## src/rtl/mem_ctrl.sv

```systemverilog
// Byte-serial memory arbiter/sequencer shared by instruction fetch and the MEM stage.
// Splits 1/2/4-byte little-endian accesses into single-byte RAM transfers and reassembles reads.
module mem_ctrl #(
  parameter int ADDR_W = 32,
  parameter int DATA_W = 32
) (
  input  logic              clk,
  input  logic              rst,
  input  logic              rdy,
  input  logic              flush,
  input  logic              if_req,
  input  logic [ADDR_W-1:0] if_addr,
  output logic              if_done,
  output logic [DATA_W-1:0] if_inst,
  input  logic              mem_req,
  input  logic              mem_we,
  input  logic [1:0]        mem_len,
  input  logic [ADDR_W-1:0] mem_addr,
  input  logic [DATA_W-1:0] mem_wdata,
  output logic              mem_done,
  output logic [DATA_W-1:0] mem_rdata,
  input  logic [7:0]        ram_din,
  output logic [7:0]        ram_dout,
  output logic [ADDR_W-1:0] ram_a,
  output logic              ram_wr,
  output logic              busy
);

  localparam logic [1:0] S_IDLE  = 2'd0;
  localparam logic [1:0] S_READ  = 2'd1;
  localparam logic [1:0] S_WRITE = 2'd2;
  localparam logic [1:0] S_DONE  = 2'd3;

  localparam logic [1:0] OWN_NONE = 2'd0;
  localparam logic [1:0] OWN_IF   = 2'd1;
  localparam logic [1:0] OWN_MEM  = 2'd2;

  logic [1:0]        state;
  logic [1:0]        owner;
  logic [1:0]        last;
  logic [ADDR_W-1:0] base;
  logic [DATA_W-1:0] wbuf;
  logic [DATA_W-1:0] rbuf;
  logic [DATA_W-1:0] rd_next;
  logic [2:0]        iss;
  logic [2:0]        cap;
  logic              pres_v;
  logic [1:0]        pres_i;
  logic              data_v;
  logic [1:0]        data_i;
  logic [ADDR_W-1:0] ram_a_q;
  logic [7:0]        ram_dout_q;
  logic              ram_wr_q;
  logic              if_done_q;
  logic              mem_done_q;
  logic [DATA_W-1:0] if_inst_q;
  logic [DATA_W-1:0] mem_rdata_q;
  logic [1:0]        mem_last;
  logic              cap_hit;

  assign mem_last = (mem_len == 2'd2) ? 2'd3 : mem_len;

  // ram_din carries the byte whose address was presented one cycle earlier;
  // the tag lets the capture side ignore stale or repeated bytes after a pause.
  assign cap_hit = data_v && (data_i == cap[1:0]);

  always_comb begin
    rd_next = rbuf;
    rd_next[8*cap[1:0] +: 8] = ram_din;
  end

  assign ram_a     = ram_a_q;
  assign ram_dout  = ram_dout_q;
  assign ram_wr    = ram_wr_q & rdy & ~rst;
  assign if_done   = if_done_q & rdy & ~rst & ~flush;
  assign mem_done  = mem_done_q & rdy & ~rst;
  assign if_inst   = if_inst_q;
  assign mem_rdata = mem_rdata_q;
  assign busy      = (state != S_IDLE);

  always_ff @(posedge clk) begin
    if (rst) begin
      state       <= S_IDLE;
      owner       <= OWN_NONE;
      last        <= 2'd0;
      base        <= '0;
      wbuf        <= '0;
      rbuf        <= '0;
      iss         <= 3'd0;
      cap         <= 3'd0;
      pres_v      <= 1'b0;
      pres_i      <= 2'd0;
      data_v      <= 1'b0;
      data_i      <= 2'd0;
      ram_a_q     <= '0;
      ram_dout_q  <= 8'd0;
      ram_wr_q    <= 1'b0;
      if_done_q   <= 1'b0;
      mem_done_q  <= 1'b0;
      if_inst_q   <= '0;
      mem_rdata_q <= '0;
    end else begin
      data_v <= pres_v;
      data_i <= pres_i;
      if (!rdy) begin
        // Frozen: keep presenting the oldest uncaptured byte so its data is
        // already on ram_din when rdy returns.
        if (state == S_READ) begin
          ram_a_q <= base + ADDR_W'(cap);
          pres_v  <= 1'b1;
          pres_i  <= cap[1:0];
          iss     <= cap + 3'd1;
        end
      end else begin
        case (state)
          S_IDLE: begin
            pres_v     <= 1'b0;
            ram_wr_q   <= 1'b0;
            if_done_q  <= 1'b0;
            mem_done_q <= 1'b0;
            if (mem_req) begin
              owner   <= OWN_MEM;
              base    <= mem_addr;
              last    <= mem_last;
              wbuf    <= mem_wdata;
              rbuf    <= '0;
              cap     <= 3'd0;
              iss     <= 3'd1;
              ram_a_q <= mem_addr;
              if (mem_we) begin
                state      <= S_WRITE;
                ram_dout_q <= mem_wdata[7:0];
                ram_wr_q   <= 1'b1;
              end else begin
                state  <= S_READ;
                pres_v <= 1'b1;
                pres_i <= 2'd0;
              end
            end else if (if_req && !flush) begin
              owner   <= OWN_IF;
              base    <= if_addr;
              last    <= 2'd3;
              rbuf    <= '0;
              cap     <= 3'd0;
              iss     <= 3'd1;
              ram_a_q <= if_addr;
              state   <= S_READ;
              pres_v  <= 1'b1;
              pres_i  <= 2'd0;
            end
          end

          S_READ: begin
            if (flush && owner == OWN_IF) begin
              state  <= S_IDLE;
              owner  <= OWN_NONE;
              pres_v <= 1'b0;
            end else begin
              if (cap_hit) begin
                rbuf <= rd_next;
                cap  <= cap + 3'd1;
                if (cap[1:0] == last) begin
                  state <= S_DONE;
                  if (owner == OWN_IF) begin
                    if_done_q <= 1'b1;
                    if_inst_q <= rd_next;
                  end else begin
                    mem_done_q  <= 1'b1;
                    mem_rdata_q <= rd_next;
                  end
                end
              end
              if (iss <= {1'b0, last}) begin
                ram_a_q <= base + ADDR_W'(iss);
                pres_v  <= 1'b1;
                pres_i  <= iss[1:0];
                iss     <= iss + 3'd1;
              end else begin
                pres_v <= 1'b0;
              end
            end
          end

          S_WRITE: begin
            if (iss <= {1'b0, last}) begin
              ram_a_q    <= base + ADDR_W'(iss);
              ram_dout_q <= wbuf[8*iss[1:0] +: 8];
              ram_wr_q   <= 1'b1;
              iss        <= iss + 3'd1;
            end else begin
              ram_wr_q   <= 1'b0;
              state      <= S_DONE;
              mem_done_q <= 1'b1;
            end
          end

          S_DONE: begin
            state      <= S_IDLE;
            owner      <= OWN_NONE;
            pres_v     <= 1'b0;
            if_done_q  <= 1'b0;
            mem_done_q <= 1'b0;
          end

          default: state <= S_IDLE;
        endcase
      end
    end
  end

endmodule
```

## config.mk

```make
export PLATFORM = asap7
export DESIGN_NAME = mem_ctrl
export DESIGN_NICKNAME = d
export VERILOG_FILES = /design/src/rtl/mem_ctrl.sv
export SDC_FILE = /design/constraint.sdc
export NUM_CORES = 1
export LEC_CHECK = 0
export BUFFER_PORTS_ARGS = -buffer_cell BUFx3_ASAP7_75t_R
export CORE_ASPECT_RATIO = 0.5
export CORE_UTILIZATION = 60
export CORNER = TC
export CTS_BUF_LIST = BUFx2_ASAP7_75t_R
export DETAILED_ROUTE_END_ITERATION = 10
export PLACE_DENSITY = 0.85
export SETUP_SLACK_MARGIN = 5.0
export SLEW_MARGIN = 20
export SYNTH_ARGS = -nofsm -noshare
export SYNTH_HDL_FRONTEND = slang
export SYNTH_SLANG_ARGS = --single-unit
```

## constraint.sdc

```tcl
# times in ps, capacitances in fF
create_clock -name clk -period 800 [get_ports clk]
set_input_delay 120 -clock clk [delete_from_list [all_inputs] [get_ports clk]]
set_output_delay 120 -clock clk [all_outputs]
set_load 3 [all_outputs]
```

==> impl_results.rst, run 1 <==
.. list-table::
   :header-rows: 1

   * - Metric
     - Value
   * - Post-CTS Resized
     - 0
   * - Dominant cell type by area after synthesis
     - DFFHQNx1
   * - Number of hold buffers added after cts
     - 0
   * - RSZ-0062 raised after global routing
     - false
   * - Post-synthesis to final-layout area growth
     - 9.09%
   * - Die area
     - 391 sq um
   * - Number of synthesis warnings
     - 1
   * - Proportion of netlist area held by the largest area contributor
     - 34.5%
   * - Num CTS Buffers
     - 36
   * - Sum of negative setup slack
     - 0 ps
   * - Initial Util
     - approximately three fifths
   * - Run status
     - finished clean
   * - Maximum fanout encountered on the critical timing path
     - 29
   * - CTS Sinks
     - 221
   * - Hold depth
     - 3
   * - DIE WIDTH
     - 27.0 microns
   * - TritonCTS clock tree
     - done
   * - Area of the mapped netlist
     - 187 sq um
   * - Number of nets still failing antenna checks after routing
     - 0
   * - Worst reg-to-reg setup slack
     - between 200 and 300 ps
   * - Beginning of the worst register-to-register path
     - state[0]$_SDFFE_PP0P_
   * - Estimated wirelength of the detail-placed design
     - 3.07 mm
   * - Routed len/inst
     - 2.45 microns
   * - Worst endpoint data arrival time
     - 610 ps
   * - Number of antenna diodes
     - 0
   * - Slew at the pin closest to its max-slew limit
     - about 250 ps
   * - Top post-synthesis cells by area
     - DFFHQNx1 (34%), OA211x2 (12%), AO21x1 (7.9%)
   * - Pins Over Slew Limit
     - 0
   * - Crit end category
     - flip-flop
   * - Final-report setup violation count
     - 0
   * - Kind of start point of the critical path
     - flip-flop
   * - Power per Cell Area
     - 4110 nW/um^2
   * - Max-cap viol count
     - 0
   * - Kind of path behind the tightest hold check
     - input pin to flip-flop
   * - Top-level I/O count
     - roughly 220
   * - Final GP Congestion
     - 0.604
   * - Seq/Total Area, Yosys
     - 34.5%
   * - H-tree depth
     - 2
   * - FP Rows
     - 45
   * - IR Drop Worst-Case VDD
     - between 1000 and 1500 uV
   * - R2r worst-path depth
     - 6
   * - Wire length of the first global-routing pass
     - 6.83 mm
   * - GRT Overall Usage
     - 13.2%
   * - Violation count after the first detailed-routing iteration
     - approximately 500
   * - Wire length on M2
     - 1.46 mm
   * - Sum of overflow across all layers after global routing
     - 0
   * - Fin area
     - 204 sq um
   * - Final clock period utilization by the worst path
     - 66.7%
   * - Cell Area, Placed
     - 200 sq um
   * - Root buffer cell
     - BUFx2
   * - Clk Latency, worst-skew pair
     - around 100 ps
   * - Height of the die
     - between 10 and 15 microns
   * - Via count of the first global-routing pass
     - 13884
   * - Ys flop type
     - DFFHQNx1
   * - Power after layout
     - approximately 0.84 mW
   * - Fraction of final layout cells sized beyond drive strength 1
     - 38.1%
   * - Leakage component of the power
     - just under 200 nW
   * - Highest attainable clock frequency
     - 1.87 GHz
   * - Maximum number of pins on one net before global-route repair
     - 90
   * - Total wirelength of the detailed-routed design
     - approximately 4.4 mm
   * - Instance count of the mapped netlist
     - 1537
   * - Total of flip-flops plus latches after synthesis
     - 221
   * - Data required time of the critical path
     - 876 ps
   * - Number of nets produced by synthesis
     - 1652
   * - Async set-reset flop share out of synthesis
     - 0%
   * - Avg Vias per Cell
     - 8.49
   * - Headroom to the max-slew limit
     - 22.8%
   * - Total via count after detailed routing
     - 15125
   * - Placement-stage worst setup slack
     - 238 ps
   * - Final hold violations
     - 0
   * - Worst Setup EP
     - cap[2]$_SDFFE_PP0P_
   * - Unique masters post-synth
     - 43
   * - Final worst clock skew
     - 11.4 ps
   * - Sequential standard cell area
     - 64.4 sq um
   * - Destination of the worst register-to-register timing path
     - cap[2]$_SDFFE_PP0P_
   * - Remaining design rule violation count
     - 0
   * - Fill cell total of the finished layout
     - between 1500 and 2000
   * - Area of combinational cells with multiple inputs
     - 105 sq um
   * - Core area
     - 302 sq um
   * - Clock transition at path regs
     - 29 ps
   * - Mean instance size in the synthesized netlist
     - 0.122 sq um
   * - Wire length on M3
     - 2.18 mm
   * - Setup repair bufs after CTS
     - 0
   * - M4 routed wirelength
     - 506 microns
   * - Final critical delay including setup and external delays
     - 533 ps
   * - Port Buffers
     - 220
   * - Timing startpoint of the critical path
     - state[0]$_SDFFE_PP0P_
   * - Worst-case setup margin in the final layout
     - 267 ps
   * - Count of TritonRoute iterations in the first routing pass
     - 4
   * - Worst setup path category
     - flip-flop to flip-flop
   * - Post-layout net count
     - 1786
   * - Maximum clock path buffer count
     - 3
[layout by cell type, fill, tap and decap left out, drive strengths merged, types with 3 or more instances in the layout]
master and n:
AND2 58, AND3 35, AND5 3, AO21 168
AO211 3, AO221 7, AO32 11, AOI21 37
AOI211 9, AOI221 12, BUF 282, DFFHQN 221
INV 173, NAND2 154, NOR2 59, NOR3 4
OA21 42, OA211 186, OA22 5, OAI21 24
OAI22 3, OR2 17, OR3 85, OR4 46
XNOR2 26, XOR2 4
[flip-flops by register name (all words and copies together) (netlist names), 2 cells and up]
register and count:
owner 2, pres_i 2, rbuf 32, base 32, mem_rdata 32, ram_dout 8
last 2, wbuf 32, ram_a 32, if_inst 32, iss 3, data_i 2
cap 3, state 2
[area by class of cell]
type                    count  share of cell area (%)
clock buffers              48                    1.71
repair buffers            234                    10.1
inverters                 162                    3.49
clock inverters            11                   0.322
multi-input cells        1016                    51.5
flip-flops and latches    221                    31.6
well taps                  90                    1.29
[Yosys cell counts (2+ instances only)]
cell,number
OR5x1,2
BUFx6f,2
AOI211x1,9
OR2x2,17
OA222x2,2
AOI21x1,37
AOI221x1,12
OR3x1,84
NAND2x1,154
OR4x1,45
DFFHQNx1,221
XOR2x2,4
OA22x2,5
OA31x2,2
AO211x2,3
INVx1,161
NAND3x1,2
BUFx2,123
OA21x2,42
XNOR2x2,25
NOR3x1,4
AND3x1,35
NOR2x1,59
OAI21x1,24
OAI22x1,3
AO32x1,11
AO22x1,2
AO221x1,7
FAx1,2
OA211x2,186
AO21x1,168
MAJx2,2
AND2x2,58
BUFx3,13
AND5x1,3
[critical path, cell delays in order, from the launching register on]
cell and delay, ps:
DFFHQNx1 112, INVx1 58, NAND2x1 33, AO21x1 102, NAND2x1 120, OR4x1 62, AOI21x1 13
[per-stage QoR]
stage                     cells  utilization [%]  hold slack [ps]
after floorplan            1537                -             52.3
final                      1782             67.5             46.1
after detailed placement   1723             66.1             54.9
after CTS                  1782             67.5             44.7
after global routing       1782             67.5             36.8
after global placement     1721             66.0             54.5
[routing by layer]
metal  track usage [%]  share of wire (%)
M7                   0                  0
M2                28.7                 33
M6                   0                  0
M5                4.14                5.1
M3                27.4                 50
M4                3.60                 12
[kinds of logic (layout without fill, tap and decap cells)]
| kind of cell | count (synthesis) | in the layout | share of synthesized area (%) |
|---|---|---|---|
| fa+ha+maj | 4 | 4 | 0.359 |
| xor+xnor | 30 | 30 | 2.58 |
| simple gates | 466 | 466 | 22.5 |
| compound gates | 516 | 516 | 30.8 |
| buf+inv | 300 | 455 | 9.35 |
| flops | 221 | 221 | 34.5 |
[power by group]
part | total, mW | internal, mW | leakage (nW) | switching, mW
combinational | 0.261 | 0.125 | 139 | 0.136
sequential | 0.394 | 0.368 | 49.1 | 0.0258
clock | 0.183 | 0.0627 | 3.86 | 0.121
[worst min path at each step]
stage,startpoint,end,slack (ps)
after floorplan,pres_v$_SDFFE_PP0P_,data_v$_SDFF_PP0_,52
after global placement,pres_v$_SDFFE_PP0P_,data_v$_SDFF_PP0_,54
after detailed placement,pres_i[1]$_SDFFE_PP0P_,data_i[1]$_SDFF_PP0_,55
after CTS,mem_len[1],last[1]$_SDFFE_PP0P_,45
after global routing,mem_wdata[8],wbuf[8]$_SDFFE_PP0P_,37
final,mem_len[1],last[1]$_SDFFE_PP0P_,46
Power figures use the tool's default switching activity.
==> inputs of run 2 (changes only) <==
Settings changed: ABC_AREA set to 1, CORE_UTILIZATION 60 to 54, PLACE_DENSITY 0.85 to 0.8.
Clock period 800 ps to 476 ps, I/O delays scaled along.
==> run 2 against run 1 <==
  * Register-to-register slack got worse by 190 ps
  * Sequential cell count unchanged
  * Sequential power up 70%
  * Combinational power grew 95%
  * Clock skew rose by 2.2 ps
  * Clock power rose by 77%
  * Largest cell class unchanged
  * Largest power group unchanged
==> impl_results.rst, run 2 <==
.. list-table::
   :header-rows: 1

   * - Metric
     - Value
   * - Max-cap viol count
     - 0 (unchanged)
   * - H-tree depth
     - 2 (unchanged)
   * - Ys flop type
     - DFFHQNx1
   * - Post-synthesis to final-layout area growth
     - 11.2%
   * - Post-layout net count
     - 1950 (+9.2%)
   * - Root buffer cell
     - BUFx2
   * - Setup repair bufs after CTS
     - 0 (unchanged)
   * - Number of synthesis warnings
     - 1 (unchanged)
   * - Height of the die
     - 15.6 microns (+7.4%)
   * - Unique masters post-synth
     - 38 (-12%)
   * - Total wirelength of the detailed-routed design
     - 4.23 mm (-3.2%)
   * - Num CTS Buffers
     - 38 (+5.6%)
   * - Maximum number of pins on one net before global-route repair
     - 105 (+17%)
   * - M4 routed wirelength
     - 371 microns (-27%)
   * - Wire length on M2
     - 1.64 mm (+12%)
   * - Worst endpoint data arrival time
     - 480 ps (-130 ps)
   * - Area of the mapped netlist
     - 198 sq um (+6.0%)
   * - Worst-case setup margin in the final layout
     - 74.4 ps (-192 ps)
   * - Number of nets still failing antenna checks after routing
     - 0 (unchanged)
   * - Wire length of the first global-routing pass
     - 6.72 mm (-1.6%)
   * - RSZ-0062 raised after global routing
     - false
   * - Kind of start point of the critical path
     - flip-flop
   * - Maximum clock path buffer count
     - 3 (unchanged)
   * - Finished Core Util
     - 61.6% (-5.8 points)
   * - Run status
     - finished clean
   * - Slew at the pin closest to its max-slew limit
     - 239 ps (-7.62 ps)
   * - Routed len/inst
     - 2.13 microns (-13%)
   * - Sum of negative setup slack
     - 0 ps (unchanged)
   * - DIE WIDTH
     - 29.1 microns (+7.9%)
   * - Leading cell type in the layout, fill and taps excluded
     - BUFx3
   * - Initial Util
     - 55.4% (-6.4 points)
   * - Async set-reset flop share out of synthesis
     - 0% (unchanged)
   * - CTS Sinks
     - 221 (unchanged)
   * - Remaining design rule violation count
     - 0 (unchanged)
   * - Dominant cell type by area after synthesis
     - DFFHQNx1
   * - Post-CTS Resized
     - 0 (unchanged)
   * - Most used cells in the layout excluding fill and tap cells
     - BUFx3 (236), DFFHQNx1 (221), INVx1 (211)
   * - Leakage component of the power
     - 195 nW (+1.7%)
   * - FP Rows
     - 49 (+8.9%)
   * - Port Buffers
     - 220 (unchanged)
   * - Via count of the first global-routing pass
     - 13469 (-3.0%)
   * - Violation count after the first detailed-routing iteration
     - 209 (-59%)
   * - Number of nets produced by synthesis
     - 1748 (+5.8%)
   * - Sum of overflow across all layers after global routing
     - 0 (unchanged)
   * - Total of flip-flops plus latches after synthesis
     - 221 (unchanged)
   * - Power per Cell Area
     - 6810 nW/um^2 (+66%)
   * - Worst hold slack after final layout
     - 10.3 ps (-35.8 ps)
   * - Highest attainable clock frequency
     - 2.49 GHz (+33%)
   * - Fraction of final layout cells sized beyond drive strength 1
     - 37.8% (-0.34 points)
   * - Placement-stage worst setup slack
     - 83.7 ps (-155 ps)
   * - Maximum fanout encountered on the critical timing path
     - 11 (-62%)
   * - Final hold violations
     - 0 (unchanged)
   * - Sequential standard cell area
     - 64.4 sq um (unchanged)
   * - Number of antenna diodes
     - 0 (unchanged)
   * - Final clock period utilization by the worst path
     - 84.4% (+18 points)
   * - Mean instance size in the synthesized netlist
     - 0.121 sq um (-0.20%)
   * - Estimated wirelength of the detail-placed design
     - 3.06 mm (-0.24%)
   * - Clock transition at path regs
     - 28 ps (about the same)
   * - Fill cell total of the finished layout
     - 1979 (+27%)
   * - Die area
     - 453 sq um (+16%)
   * - Final GP Congestion
     - 0.581 (-3.8%)
   * - Proportion of netlist area held by the largest area contributor
     - 32.5% (-2.0 points)
   * - Count of TritonRoute iterations in the first routing pass
     - 4 (unchanged)
   * - IR Drop Worst-Case VDD
     - 3170 uV (+160%)
   * - Final worst clock skew
     - 13.6 ps (+2.18 ps)
   * - Headroom to the max-slew limit
     - 25.2% (+2.4 points)
   * - Core area
     - 358 sq um (+18%)
   * - GRT Overall Usage
     - 11.1% (-2.0 points)
   * - Instance count of the mapped netlist
     - 1633 (+6.2%)
   * - Final-report setup violation count
     - 0 (unchanged)
   * - Final critical delay including setup and external delays
     - 402 ps (-132 ps)
   * - Total via count after detailed routing
     - 14648 (-3.2%)
   * - Top post-synthesis cells by area
     - DFFHQNx1 (32%), AOI21x1 (11%), OA21x2 (8.3%)
   * - Clk Latency, worst-skew pair
     - 99 ps (-2 ps)
   * - Wire length on M3
     - 2.03 mm (-6.7%)
   * - Pins Over Slew Limit
     - 0 (unchanged)
   * - Leading cell type by number of instances after synthesis
     - DFFHQNx1
   * - Avg Vias per Cell
     - 7.39 (-13%)
   * - Data required time of the critical path
     - 554 ps (-322 ps)
   * - Seq/Total Area, Yosys
     - 32.5% (-2.0 points)
   * - Area of combinational cells with multiple inputs
     - 114 sq um (+8.1%)
   * - Most used standard cells in the synthesized netlist
     - DFFHQNx1 (221), INVx1 (213), AOI21x1 (185)
   * - Worst setup path category
     - flip-flop to flip-flop
   * - Top-level I/O count
     - 221 (unchanged)
   * - TritonCTS clock tree
     - done
   * - Kind of path behind the tightest hold check
     - input pin to flip-flop
   * - Crit end category
     - flip-flop
[run 2: logic make-up (layout without fill, tap and decap cells)]
logic type / after synthesis / count (layout) / synth area share [%]
buf+inv: 340 / 565 / 10.2
simple gates: 368 / 368 / 18.7
xor+xnor: 29 / 29 / 2.34
fa+ha+maj: 3 / 3 / 0.272
compound gates: 672 / 672 / 36.0
flops: 221 / 221 / 32.5
[run 2: worst max-delay path, stage by stage (launching register included)]
cell and delay [ps]:
DFFHQNx1 86, INVx1 64, FAx1 60, MAJx2 38, NOR2x1 18, INVx1 23
NOR2x2 25, NAND2x1 21, OR2x2 23, AOI21x1 11, AOI21x1 14
[run 2: timing repair]
action / in CTS / in global routing
hold buffers: 10 / 24
setup endpoints to repair: 0 / 0
endpoints found under the hold margin: 10 / 24
[run 2: stage by stage]
step	instances	cell area, sq um	power [mW]
after floorplan	1633	198	1.13
after global placement	1884	214	1.19
after detailed placement	1884	214	1.20
after CTS	1957	219	1.50
after global routing	1981	221	1.55
final	1981	221	1.50
[run 2: area by class of cell]
| type | instances | share of cell area (%) |
|---|---|---|
| multi-input cells | 1072 | 51.5 |
| flip-flops and latches | 221 | 29.2 |
| repair buffers | 278 | 11.1 |
| inverters | 224 | 4.58 |
| clock buffers | 57 | 1.88 |
| well taps | 123 | 1.63 |
| clock inverters | 6 | 0.159 |
[run 2: final timing paths]
kind | slack [ps] | depth (start not counted) | start | to
worst max-delay path | 74 | 10 | cap[1]$_SDFFE_PP0P_ | ram_a[18]$_SDFFE_PP0P_
worst min-delay path | 10 | 4 | if_addr[8] | base[8]$_SDFFE_PP0P_
worst max register to register | 74 | 10 | cap[1]$_SDFFE_PP0P_ | ram_a[18]$_SDFFE_PP0P_
worst min register to register | 48 | 1 | pres_i[0]$_SDFFE_PP0P_ | data_i[0]$_SDFF_PP0_
[run 2: metal layers]
metal	share of wire (%)	up-vias	track usage (%)
M7	0	-	0
M6	0.071	0	0
M5	4.3	2	2.88
M4	8.8	216	2.77
M3	48	805	22.2
M2	39	7851	26.3
M1	-	5774	-
[run 2: power by group]
| group | internal (mW) | total [mW] | switching [mW] |
|---|---|---|---|
| registers | 0.623 | 0.670 | 0.0473 |
| clock network | 0.121 | 0.324 | 0.203 |
| logic | 0.227 | 0.509 | 0.282 |
